This design was run with modified .lib files in place of the original ASAP7 PDK's. Gate delays, capacitances and power were changed (see the excerpt below), so these are not the results of the original ASAP7. The PDK's .lef, .gds and wire RC files are unchanged.

$ cat src/rtl/tiny_shader_pkg.sv
// Shared types for the VGA output stage: pixel colour, sync flag bundle and its idle value.
`default_nettype none

package tiny_shader_pkg;

  localparam int COLOR_W = 6;

  typedef logic [COLOR_W-1:0] rgb_t;

  typedef struct packed {
    logic hsync;
    logic vsync;
    logic hblank;
    logic vblank;
  } sync_flags_t;

  localparam sync_flags_t SYNC_IDLE = '{hsync: 1'b1, vsync: 1'b1, hblank: 1'b1, vblank: 1'b1};

endpackage

`default_nettype wire

$ cat src/rtl/delay_line.sv
// Enable-gated shift register with asynchronous reset to RESET_VAL; DEPTH=0 is a plain wire.
`default_nettype none

module delay_line #(
  parameter int               WIDTH     = 4,
  parameter int               DEPTH     = 2,
  parameter logic [WIDTH-1:0] RESET_VAL = '0
) (
  input  logic             clk,
  input  logic             reset_n,
  input  logic             enable,
  input  logic [WIDTH-1:0] din,
  output logic [WIDTH-1:0] dout
);

  generate
    if (DEPTH == 0) begin : g_pass
      logic unused_ctrl;
      assign unused_ctrl = &{1'b0, clk, reset_n, enable};
      assign dout        = din;
    end else begin : g_shift
      logic [WIDTH-1:0] stages [DEPTH];

      always_ff @(posedge clk or negedge reset_n) begin
        if (!reset_n) begin
          for (int i = 0; i < DEPTH; i++) stages[i] <= RESET_VAL;
        end else if (enable) begin
          stages[0] <= din;
          for (int i = 1; i < DEPTH; i++) stages[i] <= stages[i-1];
        end
      end

      assign dout = stages[DEPTH-1];
    end
  endgenerate

endmodule

`default_nettype wire

$ cat src/rtl/vga_output_stage.sv
// Final VGA stage: aligns sync/blank flags with shader colour, drives registered pad outputs,
// line/frame start strobes and a free-running visible-frame counter.
`default_nettype none

module vga_output_stage #(
  parameter int   LATENCY    = 2,
  parameter int   COLOR_W    = tiny_shader_pkg::COLOR_W,
  parameter int   FRAME_W    = 16,
  parameter logic HSYNC_IDLE = 1'b1,
  parameter logic VSYNC_IDLE = 1'b1
) (
  input  logic               clk,
  input  logic               reset_n,
  input  logic               enable,
  input  logic               hsync_in,
  input  logic               hblank_in,
  input  logic               vsync_in,
  input  logic               vblank_in,
  input  logic [COLOR_W-1:0] pixel_in,
  output logic               hsync,
  output logic               vsync,
  output logic               de,
  output logic [COLOR_W-1:0] rgb,
  output logic               line_start,
  output logic               frame_start,
  output logic [FRAME_W-1:0] frame_count
);

  import tiny_shader_pkg::*;

  localparam sync_flags_t RST_FLAGS = '{hsync: HSYNC_IDLE, vsync: VSYNC_IDLE,
                                        hblank: SYNC_IDLE.hblank, vblank: SYNC_IDLE.vblank};

  sync_flags_t flags_in;
  sync_flags_t flags_d;
  logic        visible;
  logic        hb_p;
  logic        vb_p;

  assign flags_in = '{hsync: hsync_in, vsync: vsync_in, hblank: hblank_in, vblank: vblank_in};

  delay_line #(
    .WIDTH     ($bits(sync_flags_t)),
    .DEPTH     (LATENCY),
    .RESET_VAL (RST_FLAGS)
  ) u_flag_delay (
    .clk     (clk),
    .reset_n (reset_n),
    .enable  (enable),
    .din     (flags_in),
    .dout    (flags_d)
  );

  assign visible = ~flags_d.hblank & ~flags_d.vblank;

  // vb_p stays set from vblank until the first visible pixel, so a vblank fall that lands
  // inside hblank still produces frame_start at the first visible pixel of the frame.
  always_ff @(posedge clk or negedge reset_n) begin
    if (!reset_n) begin
      hsync       <= HSYNC_IDLE;
      vsync       <= VSYNC_IDLE;
      de          <= 1'b0;
      rgb         <= '0;
      line_start  <= 1'b0;
      frame_start <= 1'b0;
      frame_count <= '0;
      hb_p        <= 1'b1;
      vb_p        <= 1'b1;
    end else begin
      line_start  <= 1'b0;
      frame_start <= 1'b0;
      if (enable) begin
        hsync       <= flags_d.hsync;
        vsync       <= flags_d.vsync;
        de          <= visible;
        rgb         <= visible ? pixel_in : '0;
        line_start  <= visible & hb_p;
        frame_start <= visible & vb_p;
        if (visible && vb_p) frame_count <= frame_count + 1'b1;
        hb_p        <= flags_d.hblank;
        vb_p        <= flags_d.vblank | (vb_p & flags_d.hblank);
      end
    end
  end

endmodule

`default_nettype wire

$ cat config.mk
export PLATFORM = asap7
export DESIGN_NAME = vga_output_stage
export DESIGN_NICKNAME = d
export VERILOG_FILES = /design/src/rtl/tiny_shader_pkg.sv /design/src/rtl/delay_line.sv /design/src/rtl/vga_output_stage.sv
export SDC_FILE = /design/constraint.sdc
export NUM_CORES = 1
export LEC_CHECK = 0
export BC_NLDM_LIB_FILES = /design/modified/asap7sc7p5t_AO_RVT_FF_nldm_211120.lib /design/modified/asap7sc7p5t_INVBUF_RVT_FF_nldm_220122.lib /design/modified/asap7sc7p5t_OA_RVT_FF_nldm_211120.lib /design/modified/asap7sc7p5t_SIMPLE_RVT_FF_nldm_211120.lib /design/modified/asap7sc7p5t_SEQ_RVT_FF_nldm_220123.lib
export BUFFER_PORTS_ARGS = -buffer_cell BUFx2_ASAP7_75t_R
export CORE_MARGIN = 1.2
export CORE_UTILIZATION = 30
export CORNER = BC
export DETAILED_ROUTE_END_ITERATION = 10
export REMOVE_ABC_BUFFERS = 1
export SETUP_SLACK_MARGIN = 30.0
export SLEW_MARGIN = 20
export SYNTH_ARGS = -nofsm -noshare
export SYNTH_HDL_FRONTEND = slang
export SYNTH_SLANG_ARGS = --single-unit
$ cat constraint.sdc
# times in ps, capacitances in fF
create_clock -name clk -period 120 [get_ports clk]
set_clock_uncertainty 15 [all_clocks]
set_input_delay 6 -clock clk [delete_from_list [all_inputs] [get_ports clk]]
set_output_delay 6 -clock clk [all_outputs]
set_load 2 [all_outputs]
$ cat asap7_excerpts/config.mk
# Some lines of asap7/config.mk
# The design's config.mk overrides what is set with ?=.
export DONT_USE_CELLS          = *x1p*_ASAP7* *xp*_ASAP7*
export DONT_USE_CELLS          += SDF* ICG*
export MIN_ROUTING_LAYER       ?= M2
export MIN_CLK_ROUTING_LAYER   ?= M4
export MAX_ROUTING_LAYER       ?= M7
$ cat asap7_excerpts/tech.lef
# Some lines of asap7/lef/asap7_tech_1x_201209.lef
LAYER M1
  TYPE ROUTING ;
  DIRECTION VERTICAL ;
  PITCH 0.036 ;
  WIDTH 0.018 ;
END M1
LAYER M2
  TYPE ROUTING ;
  DIRECTION HORIZONTAL ;
  WIDTH 0.018 ;
  PITCH 0.045 0.036 ;
END M2
LAYER M3
  TYPE ROUTING ;
  DIRECTION VERTICAL ;
  PITCH 0.036 ;
  WIDTH 0.018 ;
END M3
LAYER M4
  TYPE ROUTING ;
  DIRECTION HORIZONTAL ;
  PITCH 0.048 ;
  WIDTH 0.024 ;
END M4
LAYER M5
  TYPE ROUTING ;
  DIRECTION VERTICAL ;
  PITCH 0.048 ;
  WIDTH 0.024 ;
END M5
LAYER M6
  TYPE ROUTING ;
  DIRECTION HORIZONTAL ;
  PITCH 0.064 ;
  WIDTH 0.032 ;
END M6
LAYER M7
  TYPE ROUTING ;
  DIRECTION VERTICAL ;
  PITCH 0.064 ;
  WIDTH 0.032 ;
  TYPE ROUTING ;
  DIRECTION VERTICAL ;
END M7
# Some lines of asap7/lef/asap7sc7p5t_28_R_1x_220121a.lef
SITE asap7sc7p5t
  CLASS CORE ;
  SIZE 0.054 BY 0.270 ;
END asap7sc7p5t
$ cat asap7_excerpts/setRC.tcl
# Some lines of asap7/setRC.tcl
# kohm/um and fF/um, for estimates until the routed wires are extracted.
set_layer_rc -layer M2 -resistance 4.62311E-02 -capacitance 1.84542E-01
set_layer_rc -layer M3 -resistance 3.63251E-02 -capacitance 1.53955E-01
set_layer_rc -layer M4 -resistance 2.03083E-02 -capacitance 1.89434E-01
set_layer_rc -layer M5 -resistance 1.93005E-02 -capacitance 1.71593E-01
set_layer_rc -layer M6 -resistance 1.18619E-02 -capacitance 1.76146E-01
set_layer_rc -layer M7 -resistance 1.25311E-02 -capacitance 1.47030E-01
set_wire_rc -signal -resistance 3.23151E-02 -capacitance 1.73323E-01
set_wire_rc -clock -resistance 5.13971E-02 -capacitance 1.44549E-01
$ cat asap7_excerpts/modified/cells.lib
/* Modified .lib (not the original ASAP7 values) */
/* An excerpt, not the whole library; the values are the modified ones that the flow read. Cells:
   for some kinds of gate, the type with the most total area after synthesis (run 1). Some cells of
   the worst setup path after layout (run 1) are included. Some of that path's arcs have their delay
   table, with only the index points near the path's slews and loads. The other tables are samples,
   cut to their first index points. All files have the units and conditions of the first. Other
   cells, attributes and tables are omitted. */
/* /design/modified/asap7sc7p5t_AO_RVT_FF_nldm_211120.lib (modified) */
library (asap7sc7p5t_AO_RVT_FF_nldm_211120) {
  delay_model : table_lookup;
  capacitive_load_unit (1,ff);
  leakage_power_unit : "1pW";
  time_unit : "1ps";
  voltage_unit : "1V";
  nom_voltage : 0.77;
  lu_table_template (delay_template_7x7_x1) {
    variable_1 : input_net_transition;
    variable_2 : total_output_net_capacitance;
  }
  cell (AO22x1_ASAP7_75t_R) {
    area : 0.13122;
    leakage_power () {
      value : 174.663;
    }
    pin (Y) {
      direction : output;
      function : "(A1 * A2) + (B1 * B2)";
      timing () {
        related_pin : "A1";
        timing_sense : positive_unate;
        timing_type : combinational;
        cell_rise (delay_template_7x7_x1) {
          index_1 ("5, 10, 20");
          index_2 ("0.72, 1.44");
          values ( \
            "13.8939, 16.1156", \
            "14.7548, 16.9736", \
            "16.3814, 18.6107" \
          );
        }
      }
    }
    pin (A1) {
      direction : input;
      capacitance : 0.294736;
    }
    pin (A2) {
      direction : input;
      capacitance : 0.320276;
    }
    pin (B1) {
      direction : input;
      capacitance : 0.312035;
    }
    pin (B2) {
      direction : input;
      capacitance : 0.330952;
    }
  }
}
/* /design/modified/asap7sc7p5t_INVBUF_RVT_FF_nldm_220122.lib (modified) */
library (asap7sc7p5t_INVBUF_RVT_FF_nldm_211120) {
  lu_table_template (delay_template_7x7_x1) {
    variable_1 : input_net_transition;
    variable_2 : total_output_net_capacitance;
  }
  power_lut_template (power_template_7x7_x1) {
    variable_1 : input_transition_time;
    variable_2 : total_output_net_capacitance;
  }
  cell (BUFx2_ASAP7_75t_R) {
    area : 0.0729;
    leakage_power () {
      value : 170.478;
    }
    pin (Y) {
      direction : output;
      function : "A";
      timing () {
        related_pin : "A";
        timing_sense : positive_unate;
        timing_type : combinational;
        cell_rise (delay_template_7x7_x1) {
          index_1 ("5, 10, 20");
          index_2 ("1.44, 2.88");
          values ( \
            "9.75308, 11.5108", \
            "10.925, 12.6782", \
            "13.0019, 14.7442" \
          );
        }
      }
    }
    pin (A) {
      direction : input;
      capacitance : 0.490486;
    }
  }
  cell (INVx1_ASAP7_75t_R) {
    area : 0.04374;
    leakage_power () {
      value : 39.4656;
    }
    pin (Y) {
      direction : output;
      function : "!A";
      timing () {
        related_pin : "A";
        timing_sense : negative_unate;
        timing_type : combinational;
        cell_rise (delay_template_7x7_x1) {
          index_1 ("5, 10, 20");
          index_2 ("0.72, 1.44");
          values ( \
            "3.03736, 4.19227", \
            "3.90171, 5.17572", \
            "5.12494, 6.81721" \
          );
        }
      }
      internal_power () {
        related_pin : "A";
        rise_power (power_template_7x7_x1) {
          index_1 ("5, 10, 20");
          index_2 ("0.72, 1.44");
          values ( \
            "0.254466, 0.262076", \
            "0.245007, 0.249587", \
            "0.248311, 0.250101" \
          );
        }
      }
    }
    pin (A) {
      direction : input;
      capacitance : 0.567484;
    }
  }
}
/* /design/modified/asap7sc7p5t_OA_RVT_FF_nldm_211120.lib (modified) */
library (asap7sc7p5t_OA_RVT_FF_nldm_211120) {
  lu_table_template (delay_template_7x7_x1) {
    variable_1 : input_net_transition;
    variable_2 : total_output_net_capacitance;
  }
  cell (OA21x2_ASAP7_75t_R) {
    area : 0.10206;
    leakage_power () {
      value : 170.486;
    }
    pin (Y) {
      direction : output;
      function : "(A1 * B) + (A2 * B)";
      timing () {
        related_pin : "A1";
        timing_sense : positive_unate;
        timing_type : combinational;
        cell_rise (delay_template_7x7_x1) {
          index_1 ("5, 10, 20");
          index_2 ("1.44, 2.88");
          values ( \
            "7.57445, 8.79998", \
            "8.28221, 9.50803", \
            "9.63917, 10.8524" \
          );
        }
      }
    }
    pin (A1) {
      direction : input;
      capacitance : 0.630724;
    }
    pin (A2) {
      direction : input;
      capacitance : 0.66146;
    }
    pin (B) {
      direction : input;
      capacitance : 0.649047;
    }
  }
}
/* /design/modified/asap7sc7p5t_SIMPLE_RVT_FF_nldm_211120.lib (modified) */
library (asap7sc7p5t_SIMPLE_RVT_FF_nldm_250407) {
  lu_table_template (delay_template_7x7) {
    variable_1 : input_net_transition;
    variable_2 : total_output_net_capacitance;
  }
  power_lut_template (power_template_7x7) {
    variable_1 : input_transition_time;
    variable_2 : total_output_net_capacitance;
  }
  cell (AND2x2_ASAP7_75t_R) {
    area : 0.08748;
    cell_leakage_power : 201.971;
    leakage_power () {
      value : 201.971;
    }
    pin (Y) {
      direction : output;
      function : "(A * B)";
      timing () {
        related_pin : "A";
        timing_sense : positive_unate;
        timing_type : combinational;
        cell_rise (delay_template_7x7) {
          index_1 ("5, 10, 20");
          index_2 ("1.44, 2.88");
          values ( \
            "13.3404, 15.6247", \
            "14.2309, 16.513", \
            "15.82, 18.1142" \
          );
        }
      }
    }
    pin (A) {
      direction : input;
      capacitance : 0.452422;
    }
    pin (B) {
      direction : input;
      capacitance : 0.461609;
    }
  }
  cell (NAND2x1_ASAP7_75t_R) {
    area : 0.08748;
    cell_leakage_power : 83.9762;
    leakage_power () {
      value : 83.9762;
    }
    pin (Y) {
      direction : output;
      function : "(!A) + (!B)";
      timing () {
        related_pin : "A";
        timing_sense : negative_unate;
        timing_type : combinational;
        cell_rise (delay_template_7x7) {
          index_1 ("5, 10");
          index_2 ("0.72, 1.44, 2.88");
          values ( \
            "4.49787, 5.65918, 7.91659", \
            "5.44851, 6.61676, 8.88954" \
          );
        }
      }
    }
    pin (A) {
      direction : input;
      capacitance : 0.820025;
    }
    pin (B) {
      direction : input;
      capacitance : 0.821218;
    }
  }
  cell (NOR2x1_ASAP7_75t_R) {
    area : 0.08748;
    cell_leakage_power : 106.425;
    leakage_power () {
      value : 106.425;
    }
    pin (Y) {
      direction : output;
      function : "(!A * !B)";
      timing () {
        related_pin : "B";
        timing_sense : negative_unate;
        timing_type : combinational;
        cell_rise (delay_template_7x7) {
          index_1 ("10, 20, 40");
          index_2 ("0.72, 1.44, 2.88");
          values ( \
            "6.8362, 8.76999, 12.3185", \
            "8.48044, 11.0693, 15.2226", \
            "10.6833, 14.0484, 19.4715" \
          );
        }
      }
    }
    pin (A) {
      direction : input;
      capacitance : 1.03497;
    }
    pin (B) {
      direction : input;
      capacitance : 1.04898;
    }
  }
  cell (OR4x1_ASAP7_75t_R) {
    area : 0.10206;
    cell_leakage_power : 119.508;
    leakage_power () {
      value : 119.508;
    }
    pin (Y) {
      direction : output;
      function : "(A) + (B) + (C) + (D)";
      timing () {
        related_pin : "D";
        timing_sense : positive_unate;
        timing_type : combinational;
        cell_fall (delay_template_7x7) {
          index_1 ("5, 10, 20");
          index_2 ("1.44, 2.88");
          values ( \
            "16.1624, 18.8454", \
            "16.6144, 19.2945", \
            "17.4774, 20.1574" \
          );
        }
      }
    }
    pin (A) {
      direction : input;
      capacitance : 0.624084;
    }
    pin (B) {
      direction : input;
      capacitance : 0.582963;
    }
    pin (C) {
      direction : input;
      capacitance : 0.581717;
    }
    pin (D) {
      direction : input;
      capacitance : 0.598921;
    }
  }
  cell (TIEHIx1_ASAP7_75t_R) {
    area : 0.04374;
    cell_leakage_power : 1.31457;
    leakage_power () {
      value : 1.31457;
    }
    pin (H) {
      direction : output;
      function : "1";
    }
  }
  cell (XNOR2x2_ASAP7_75t_R) {
    area : 0.16038;
    cell_leakage_power : 182.151;
    leakage_power () {
      value : 182.151;
    }
    pin (Y) {
      direction : output;
      function : "(A * B) + (!A * !B)";
      timing () {
        related_pin : "B";
        timing_sense : non_unate;
        timing_type : combinational;
        cell_rise (delay_template_7x7) {
          index_1 ("10, 20");
          index_2 ("1.44, 2.88");
          values ( \
            "15.4411, 17.05", \
            "17.3114, 18.9194" \
          );
        }
      }
      internal_power () {
        related_pin : "B";
        rise_power (power_template_7x7) {
          index_1 ("5, 10, 20");
          index_2 ("1.44, 2.88, 5.76");
          values ( \
            "1.39657, 1.41861, 1.43732", \
            "1.38323, 1.40395, 1.4238", \
            "1.37514, 1.39628, 1.41631" \
          );
        }
      }
    }
    pin (A) {
      direction : input;
      capacitance : 1.01731;
    }
    pin (B) {
      direction : input;
      capacitance : 0.95348;
    }
  }
}
/* /design/modified/asap7sc7p5t_SEQ_RVT_FF_nldm_220123.lib (modified) */
library (asap7sc7p5t_SEQ_RVT_FF_nldm_220123) {
  lu_table_template (delay_template_7x7) {
    variable_1 : input_net_transition;
    variable_2 : total_output_net_capacitance;
  }
  power_lut_template (passive_power_template_7x1) {
    variable_1 : input_transition_time;
  }
  cell (DFFASRHQNx1_ASAP7_75t_R) {
    area : 0.37908;
    leakage_power () {
      value : 358.461;
    }
    pin (QN) {
      direction : output;
      function : "IQN";
      timing () {
        related_pin : "CLK";
        timing_sense : non_unate;
        timing_type : rising_edge;
        cell_fall (delay_template_7x7) {
          index_1 ("10, 20");
          index_2 ("0.72, 1.44, 2.88");
          values ( \
            "25.8771, 28.545, 32.8403", \
            "27.7826, 30.4463, 34.7474" \
          );
        }
      }
    }
    pin (CLK) {
      direction : input;
      capacitance : 0.472963;
      internal_power () {
        when : "(!D * !RESETN * !SETN * !QN)";
        rise_power (passive_power_template_7x1) {
          index_1 ("5, 10, 20");
          values ( \
            "0.48168, 0.47471, 0.46796" \
          );
        }
      }
    }
    pin (D) {
      direction : input;
      capacitance : 0.586023;
    }
    pin (RESETN) {
      direction : input;
      capacitance : 0.754734;
    }
    pin (SETN) {
      direction : input;
      capacitance : 1.09459;
    }
    ff (IQN,IQNN) {
      clear : "!SETN";
      clocked_on : "CLK";
      next_state : "!D";
      preset : "!RESETN";
    }
  }
}
The following results are with the modified .lib, not the original.
# Word level (Yosys, flattened, before mapping)
# Index checks and enable logic that the tools add are counted.
dict set report word_totals {
  elab_cells 24
  input_bits 13
  regBits 37
  out_inout_bits 27
}
dict set report classes {
  add_sub_neg 1
  n_mux 3
  n_bitwise 7
  reduce_logical 2
}
# op n
set op_table {}
lappend op_table {{$add A16 B1 Y16 const B} 1}
lappend op_table {{$mux W6} 1}
lappend op_table {{$and A1 B1 Y1} 4}
lappend op_table {{$mux W1} 2}
lappend op_table {{$not A1 Y1} 2}
lappend op_table {{$reduce_and A2 Y1} 1}
lappend op_table {{$logic_and A1 B1 Y1} 1}
lappend op_table {{$or A1 B1 Y1} 1}

# Depth between registers and ports, before layout
# Gate-level depths: netlist (run 1).
dict set report depth {
  ltp_word 4
  ltp_mapped 4
  ltp_nobuf 4
}

# By module
# From an unflattened synthesis (run 1), not the netlist that was laid out.
dict set report unflattened {
  hier_cells 154
  area_unflattened_um2 25.005
}
# module seq_area_each_um2 area_each_um2 n_inst cells_per_inst
set modules_own_cells {}
lappend modules_own_cells {vga_output_stage 10.993 19.566 1 119}
lappend modules_own_cells {delay_line 3.033 5.438 1 35}

# Worst setup path after synthesis (run 1)
# OpenSTA, ideal clock, no wires.
dict set report synth_timing {
  path_kind {register to register}
  start {register frame_count[1]}
  end {register frame_count[15]}
  setup_time_ps 10.1
  slack_ps -1.6
  path_stages_with_launch 5
  required_ps 94.9
  n_path_buf 0
  synth_period_minus_slack_ps 121.6
  arrival_time_ps 96.6
  cell_sequence {DFFASRHQNx1 > OR4x1 > OR5x2 > OR4x1 > XNOR2x1}
}
dict set report synth_via {
  elab_chain_len 1
}
# element line_no
set synth_rtl {}
lappend synth_rtl {{start, declared} vga_output_stage.sv:26} ;# output logic [FRAME_W-1:0] frame_count
lappend synth_rtl {{start signal, assigned} vga_output_stage.sv:79} ;# if (visible && vb_p) frame_count <= frame_count + 1'b1;
lappend synth_rtl {{$add A16 B1 Y16} vga_output_stage.sv:79}
# Every way passes these cells.
# A chain may end at the register's enable or synchronous reset.

# Worst setup path in the final report (run 1)
dict set report layout_timing {
  start {register frame_count[0]}
  end {register frame_count[8]}
}
# The elaborated chain is that of the path after synthesis.

# Cells and area after synthesis (run 1), for the excerpt's cell types
# cell n total_area_um2
set synth_cell_usage {}
lappend synth_cell_usage {DFFASRHQNx1 37 14.026}
lappend synth_cell_usage {XNOR2x2 11 1.764}
lappend synth_cell_usage {INVx1 31 1.356}
lappend synth_cell_usage {AO22x1 7 0.919}
lappend synth_cell_usage {NOR2x1 6 0.525}
lappend synth_cell_usage {OR4x1 5 0.510}
lappend synth_cell_usage {AND2x2 5 0.437}
lappend synth_cell_usage {OA21x2 4 0.408}
lappend synth_cell_usage {NAND2x1 4 0.350}
lappend synth_cell_usage {BUFx2 3 0.219}
lappend synth_cell_usage {TIEHIx1 1 0.044}
lappend synth_cell_usage {{types not in the excerpt (11)} 29 3.368}
lappend synth_cell_usage {{all cells} 143 23.926}

# Worst setup path after layout (run 1), arc by arc
# With extracted wires. A load is pins plus wire; the timer also models wire resistance, so a delay can differ from the table's value at that load.
dict set report layout_path_start {
  path_kind {register to register}
  launch_clk_at_ps 27.0
}
# cell pins edge_in_out wire_delay_in_ps input_slew_ps output_load_fF arc_delay_ps
set layout_path_arcs {}
lappend layout_path_arcs {DFFASRHQNx1 CLK->QN rise->fall 0.0 17.6 1.41 29.8}
lappend layout_path_arcs {OR4x1 D->Y fall->fall 0.1 12.9 2.70 19.1}
lappend layout_path_arcs {OR5x2 B->Y fall->fall 0.3 11.8 4.10 23.9}
lappend layout_path_arcs {NOR2x1 B->Y fall->rise 0.2 12.5 1.00 8.1}
lappend layout_path_arcs {XNOR2x2 B->Y rise->rise 0.1 10.1 0.63 14.6}
dict set report layout_capture {
  arrival_time_ps 123.2
  required_ps 123.2
  slack_ps 0.0
}

The following results are with the modified .lib, not the original.
==> metrics.md, run 1 <==
| Metric | Value |
|---|---|
| Die Y-Extent | `around 11 um` |
| GRT Residual Overflow | `0` |
| Final instance count without filler cells | `around 380` |
| Leakage | `approximately 40 nW` |
| Clk buf depth | `2` |
| Slowest Stage Delay on Critical Path | `just under 30 ps` |
| Worst-path clk slew | `18 ps` |
| Ranking of synthesized cells by area | `DFFASRHQNx1 59%, XNOR2x2 7.4%, INVx1 5.7%, AO22x1 3.8%, XNOR2x1 3.7%` |
| Failing checks | `negative setup slack` |
| WL per Instance | `about 1.2 um` |
| Worst setup EP type | `register` |
| Via/cell ratio | `about 4.9` |
| Worst r2r path cells | `4` |
| Largest net degree at the start of global routing | `22` |
| N_diodes | `0` |
| CP required | `123 ps` |
| I/O pin count | `40` |
| Reg-to-Reg Start | `frame_count[0]$_DFFE_PN0P_` |
| Share of cells above drive strength 1 | `0.567` |
| Post-DP HPWL | `about 320 um` |
| Synth-to-layout area growth | `63.3%` |
| Via count | `roughly 1800` |
| Final wirelength | `approximately 470 um` |
| Worst skew pair latency | `28 ps` |
| Mapped Area | `around 24 um2` |
| Flop2flop setup slack | `-0.0006 ps` |
| Post-synth top area share | `0.586` |
| Period utilization | `1.00` |
| Mean Syn Cell Area | `between 0.15 and 0.2 um2` |
| Hold WC Path Type | `primary input to async pin` |
| PortBufs | `39` |
| DRC viols | `0` |
| Drt pass-1 iters | `2` |
| Inserted Clock Buffers | `5` |
| Sink Count | `37` |
| Crit path from | `frame_count[0]$_DFFE_PN0P_` |
| Cell area power density | `~35000 mW/mm2` |
| Die Wd | `around 11 um` |
| Starting DRC count in detailed routing | `16` |
| Vias in the first global route | `roughly 1800` |
| Num rows | `32` |
| Final max-slew violation count | `0` |
| Worst R2R End | `frame_count[8]$_DFFE_PN0P_` |
| Peak VDD IR | `around 7.4 mV` |
| Netlist cell types | `22` |
| Setup TNS | `0 ps` |
| Seq cells post-synth | `37` |
| Cells along the critical path | `OR4x1, OR5x2, NOR2x1, XNOR2x2` |
| First-pass GRT wire length | `784 um` |
| Minimum clock period | `~120 ps` |
| Status | `finished with violations` |
| Max Cap Viol | `0` |
| RSZ-0062 raised after global routing | `yes` |
| Critical path start-end classification | `register to register` |
| H-tree depth | `2` |
| Root Driver | `BUFx2` |
| Worst Slack Setup Final | `-0.000611 ps` |
| Core region area | `76.5 um2` |
| Gr usage total | `0.0475` |
| Max-Slew Margin vs Limit | `0.856` |
| Worst EP arrival | `between 100 and 150 ps` |
| CP endpoint | `frame_count[8]$_DFFE_PN0P_` |
| Die area | `about 130 um2` |
| Setup crit start kind | `register` |
| Final ANT Viol Nets | `0` |
| Initial core utilization | `0.313` |
| Hold Violations, Final | `0` |
| Slew @ Worst Pin | `approximately 46 ps` |
| Highest clock rate | `8330 MHz` |
| Post-synth top area cell | `DFFASRHQNx1` |
| CP Max Fanout | `5` |
| Cells after Synth | `about 140` |
| Slowest CP cell | `DFFASRHQNx1` |
| Nets | `roughly 330` |
| Placer Congestion | `between 0.5 and 0.6` |
| # setup viols final | `0` |
| Warnings, synthesis | `1` |
| Placed cells | `290` |
| CTS tree | `built` |
| Post-route core utilization | `0.511` |
| Sequential-to-total area share from yosys stat | `0.586` |
==> flip-flops by register name (all words and copies together), names as in the netlist <==
signal,count
frame_count,16
u_flag_delay.g_shift.stages,4
line_start,1
frame_start,1
hsync,1
vsync,1
hb_p,1
de,1
vb_p,1
u_flag_delay.dout,4
rgb,6
==> where the power goes <==
group / switching, W / internal [W] / total [W]
sequential: 0.0000301 / 0.000593 / 0.000623
combinational: 0.000152 / 0.000312 / 0.000464
clock: 0.000145 / 0.000117 / 0.000262
total: 0.000327 / 0.00102 / 0.00135
==> metrics by stage <==
stage | worst slack [ps] | total power [W] | hold WS, ps | cell area, um2
after floorplan | -1.65 | 0.000815 | -26.5 | 25.3
after global placement | 1.19 | 0.000938 | 2.80 | 31.0
after detailed placement | 0.0755 | 0.000940 | 2.71 | 31.0
after CTS | 0.512 | 0.00133 | 1.56 | 37.9
after global routing | -1.67 | 0.00139 | 1.19 | 39.1
final | -0.000611 | 0.00135 | 0.974 | 39.1
==> placed cells by master, fill, tap and decap left out, drive strengths merged <==
| cell | Yosys | layout |
|---|---|---|
| BUF | 3 | 137 |
| DFFASRHQN | 37 | 37 |
| TIEHI | 1 | 37 |
| INV | 31 | 32 |
| XNOR2 | 16 | 16 |
| OR4 | 8 | 8 |
| AO22 | 7 | 7 |
| NOR2 | 6 | 6 |
| AO21 | 5 | 5 |
| AND2 | 5 | 5 |
| NAND2 | 4 | 4 |
| OA21 | 4 | 4 |
| OR3 | 4 | 4 |
| OR2 | 3 | 3 |
| AOI21 | 3 | 3 |
| OR5 | 3 | 3 |
| AND3 | 2 | 2 |
| NAND3 | 1 | 1 |
==> critical path: cells and delay by family, from the launching register on <==
kind	cells	cell delay (ps)
flops	1	30
xor+xnor	1	15
simple gates	3	51
==> synthesized netlist by cell type <==
library cell  count
DFFASRHQNx1      37
INVx1            31
XNOR2x2          11
AO22x1            7
NOR2x1            6
AND2x2            5
AO21x1            5
OR4x1             5
XNOR2x1           5
NAND2x1           4
OA21x2            4
AOI21x1           3
BUFx2             3
OR2x2             3
OR3x1             3
OR4x2             3
AND3x1            2
OR5x1             2
NAND3x1           1
OR3x4             1
OR5x2             1
TIEHIx1           1
==> per-layer routing <==
metal | track usage | up-vias | wire length, um
M7 | 0 | - | 0
M6 | 0 | 0 | 0
M5 | 0.0116 | 0 | 9
M4 | 0.0265 | 22 | 52
M3 | 0.0935 | 87 | 234
M2 | 0.101 | 994 | 175
M1 | - | 746 | -
==> worst min path at each step <==
stage,start,end,depth (start not counted)
floorplan,reset_n,hb_p$_DFFE_PN1P_,0
global placement,reset_n,hsync$_DFFE_PN1P_,2
detailed placement,reset_n,hsync$_DFFE_PN1P_,2
CTS,reset_n,frame_count[12]$_DFFE_PN0P_,5
global route,reset_n,frame_count[12]$_DFFE_PN0P_,5
finish,reset_n,frame_count[12]$_DFFE_PN0P_,5
==> cell families after synthesis <==
family | synth area share
simple gates | 0.147
other cells | 0.00183
flops | 0.586
compound gates | 0.0884
buf+inv | 0.0658
xor+xnor | 0.110
==> what timing repair did <==
| item | in CTS | in global routing |
|---|---|---|
| endpoints found under the hold margin | 65 | 0 |
| endpoints found under the setup margin | 52 | 52 |
| hold buffers | 48 | 0 |
| resized for setup | 39 | 11 |
| pin swaps | 12 | 3 |
| setup buffers | 22 | 10 |
==> final cells by class <==
class                           instances  area [um2]
Tap cell                               64        1.87
Inverter                               31        1.47
Clock buffer                            7       0.598
Sequential cell                        37        14.0
Timing Repair Buffer                  130        11.0
Fill cell                             392        37.4
Clock inverter                          1      0.0729
Multi-Input combinational cell         71        8.40
Tie cell                               37        1.62
Note: power is estimated with default switching activity, not from simulation.
==> run 2: changes to the inputs <==
--- a/config.mk
+++ b/config.mk
@@ -16,4 +16,6 @@
 export SLEW_MARGIN = 20
 export SYNTH_ARGS = -nofsm -noshare
 export SYNTH_HDL_FRONTEND = slang
+export SYNTH_HIERARCHICAL = 1
+export SYNTH_MINIMUM_KEEP_SIZE = 0
 export SYNTH_SLANG_ARGS = --single-unit
The following results are with the modified .lib, not the original.
==> run 2 against run 1 <==
Net effect: the flow still finishes with violations (negative setup slack); worst hold slack worse by 0.89 ps; clock power is 5% lower; largest cell class unchanged; global-route usage grew 0.22 points; non-clock buffer count down 2.
==> metrics.md, run 2 <==
| Metric | Value |
|---|---|
| Status | `finished with violations` |
| Failing checks | `negative setup slack` |
| Max Cap Viol | `0 (unchanged)` |
| Seq cells post-synth | `37 (unchanged)` |
| Netlist cell types | `23 (+4.5%)` |
| Cells after Synth | `154 (+7.7%)` |
| Worst Slack Setup Final | `-6.68 ps (-6.68 ps)` |
| Internal power | `0.00124 W (+22%)` |
| Root Driver | `BUFx2` |
| I/O pin count | `40 (unchanged)` |
| Commonest non-fill, non-tap cells in the layout | `65 x BUFx2, 57 x BUFx3, 37 x DFFASRHQNx1, 37 x TIEHIx1, 27 x INVx1` |
| Fraction of registers with async set/reset | `1.00 (unchanged)` |
| Inserted Clock Buffers | `5 (unchanged)` |
| Period utilization | `1.06 (+0.0556)` |
| Minimum clock period | `127 ps (+6.68 ps)` |
| Sw Share | `0.266 (+0.0233)` |
| Post-synth top area share | `0.561 (-0.0253)` |
| Cell area power density | `42900 mW/mm2 (+24%)` |
| Initial core utilization | `0.309 (-0.00335)` |
| Synth-to-layout area growth | `57.8%` |
| Setup crit start kind | `register` |
| Final instance count without filler cells | `382 (+1.1%)` |
| Worst-path clk slew | `20 ps (+2 ps)` |
| Final wirelength | `515 um (+9.1%)` |
| Slowest CP cell | `DFFASRHQNx1` |
| N_diodes | `0 (unchanged)` |
| H-tree depth | `2 (unchanged)` |
| Placed cells | `297 (+2.4%)` |
| WL per Instance | `1.35 um (+8.0%)` |
| Reg power frac | `0.422 (-0.040)` |
| Starting DRC count in detailed routing | `41 (+25)` |
| Proportion of power drawn by combinational gates | `0.431 (+0.087)` |
| Worst skew pair latency | `28 ps (about the same)` |
| Die Wd | `11.5 um (+1.8%)` |
| Slew @ Worst Pin | `60.5 ps (+14.3 ps)` |
| DRC viols | `0 (unchanged)` |
| Warnings, synthesis | `33 (+32)` |
| Sink Count | `37 (unchanged)` |
| Leading cell type in the layout, fill and taps excluded | `BUFx2` |
| Top delay family on crit path | `simple AND/OR/NAND/NOR gates` |
| Switch Pwr | `0.000450 W (+37%)` |
| Peak VDD IR | `9.73 mV (+31%)` |
| Max-Slew Margin vs Limit | `0.811 (-0.0447)` |
| Hold Violations, Final | `0 (unchanged)` |
| Share of cells above drive strength 1 | `0.570 (+0.00274)` |
| Clock share of power | `0.147 (-0.047)` |
| Post-synth top area cell | `DFFASRHQNx1` |
| Highest clock rate | `7890 MHz (-5.3%)` |
| Top flop regs | `frame_count: 16 flops, rgb: 6 flops` |
| Synth top cells by count | `37 x DFFASRHQNx1, 34 x INVx1, 8 x XNOR2x1` |
| Critical path start-end classification | `register to register` |
| Num rows | `33 (+3.1%)` |
| Post-route core utilization | `0.488 (-0.0226)` |
| Via/cell ratio | `4.94 (+0.93%)` |
| Max reg flops | `16 (unchanged)` |
| Post-DP HPWL | `335 um (+3.0%)` |
| Via count | `1886 (+2.0%)` |
| Vias in the first global route | `1890 (+7.1%)` |
| Final max-slew violation count | `0 (unchanged)` |
| Die Y-Extent | `11.5 um (+1.8%)` |
| Core region area | `80.8 um2 (+5.6%)` |
| First-pass GRT wire length | `867 um (+11%)` |
| GRT Residual Overflow | `0 (unchanged)` |
| Mean Syn Cell Area | `0.162 um2 (-3.0%)` |
| Die area | `133 um2 (+3.5%)` |
| Largest net degree at the start of global routing | `22 (unchanged)` |
| Worst EP arrival | `131 ps (+7 ps)` |
| WP buf/inv | `0 (unchanged)` |
| Gr usage total | `0.0497 (+0.00219)` |
| CTS tree | `built` |
| # setup viols final | `6 (+6)` |
| CP required | `124 ps (about the same)` |
| Hold WC Path Type | `primary input to register` |
| Sequential-to-total area share from yosys stat | `0.561 (-0.0253)` |
| Worst setup EP type | `register` |
| PortBufs | `39 (unchanged)` |
| Clk buf depth | `2 (unchanged)` |
| Final ANT Viol Nets | `0 (unchanged)` |
| Mapped Area | `25.0 um2 (+4.5%)` |
| Drt pass-1 iters | `2 (unchanged)` |
| Fillers | `468 (+19%)` |
| Register with the most flip-flops | `frame_count` |
| Nets | `328 (+0.61%)` |
| Slowest Stage Delay on Critical Path | `30 ps (about the same)` |
| Top FF cell, synth | `DFFASRHQNx1` |
| Leakage | `37.0 nW (-8.4%)` |
| Cells along the critical path | `OR3x1, OR5x2, OR5x1, XNOR2x2` |
| Placer Congestion | `0.516 (-4.1%)` |
| Ranking of synthesized cells by area | `DFFASRHQNx1 56%, INVx1 5.9%, XNOR2x1 5.6%, XNOR2x2 4.5%, AO22x1 3.7%` |
| Most common cell in the netlist | `DFFASRHQNx1` |
| RSZ-0062 raised after global routing | `yes` |
| CP Max Fanout | `6 (+1)` |
==> run 2: layout make-up <==
class                           instances  area [um2]  area share
Sequential cell                        37        14.0       0.356
Inverter                               34        1.63      0.0414
Multi-Input combinational cell         72        8.68       0.220
Tap cell                               66        1.92      0.0488
Clock buffer                            5       0.365     0.00924
Clock inverter                          3       0.248     0.00628
Tie cell                               37        1.62      0.0410
Timing Repair Buffer                  128        11.0       0.278
==> run 2: power groups by stage <==
stage	Sequential [W]	Combinational (W)	Clock [W]
6_report	0.000714	0.000728	0.000249
5_1_grt	0.000718	0.000759	0.000267
4_1_cts	0.000714	0.000643	0.000254
3_5_place_dp	0.000726	0.000461	0
3_3_place_gp	0.000724	0.000460	0
2_1_floorplan	0.000758	0.000246	0
==> run 2: logic make-up after synthesis <==
logic type      count (synthesis)  synth area share
xor+xnor                       15             0.101
buf+inv                        44             0.102
compound gates                 20            0.0875
simple gates                   36             0.145
other cells                     2           0.00350
flops                          37             0.561
==> run 2: repair_timing <==
item                                    in CTS  in global routing
hold buffers                                48                  0
pin swaps                                   18                  9
gates resized for setup                     45                 12
setup buffers                               19                  9
gates cloned                                 1                  0
endpoints found under the setup margin      51                 54
hold endpoints to repair                    57                  0
==> run 2: through the flow <==
stage               total power (W)  setup TNS, ps  area (um2)  setup slack, ps  hold slack (ps)
global placement            0.00118          -60.2        31.4            -10.5             3.09
global route                0.00174          -34.5        39.5            -7.99            0.831
CTS                         0.00161          -20.3        38.3            -6.64            0.379
floorplan                   0.00100           -100        25.5            -14.3            -26.5
detailed placement          0.00119          -85.3        31.4            -12.5             3.13
finish                      0.00169          -19.4        39.5            -6.68           0.0798
==> run 2: tightest hold or removal path, stage by stage <==
cell and delay [ps]:
BUFx2 7, BUFx2 9, INVx1 5, BUFx3 13, AO21x1 13
==> run 2: worst paths after layout <==
path,depth (start not counted),end,slack [ps],start
setup / recovery,4,frame_count[12]$_DFFE_PN0P_,-7,vb_p$_DFFE_PN1P_
hold / removal,5,vsync$_DFFE_PN1P_,0.08,enable
setup reg to reg,4,frame_count[12]$_DFFE_PN0P_,-7,vb_p$_DFFE_PN1P_
hold reg to reg,1,line_start$_DFF_PN0_,12,hb_p$_DFFE_PN1P_
max in group asynchronous,5,u_flag_delay/dout[0]$_DFFE_PN1P_,56,reset_n
min in group asynchronous,6,frame_count[4]$_DFFE_PN0P_,5,reset_n
==> run 2: layer usage <==
metal  track usage  vias to the layer above  wire length, um
M3           0.101                       92              251
M2           0.102                     1013              193
M1               -                      751                -
M6               0                        0                0
M5          0.0190                        0               26
M4          0.0220                       30               43
M7               0                        -                0
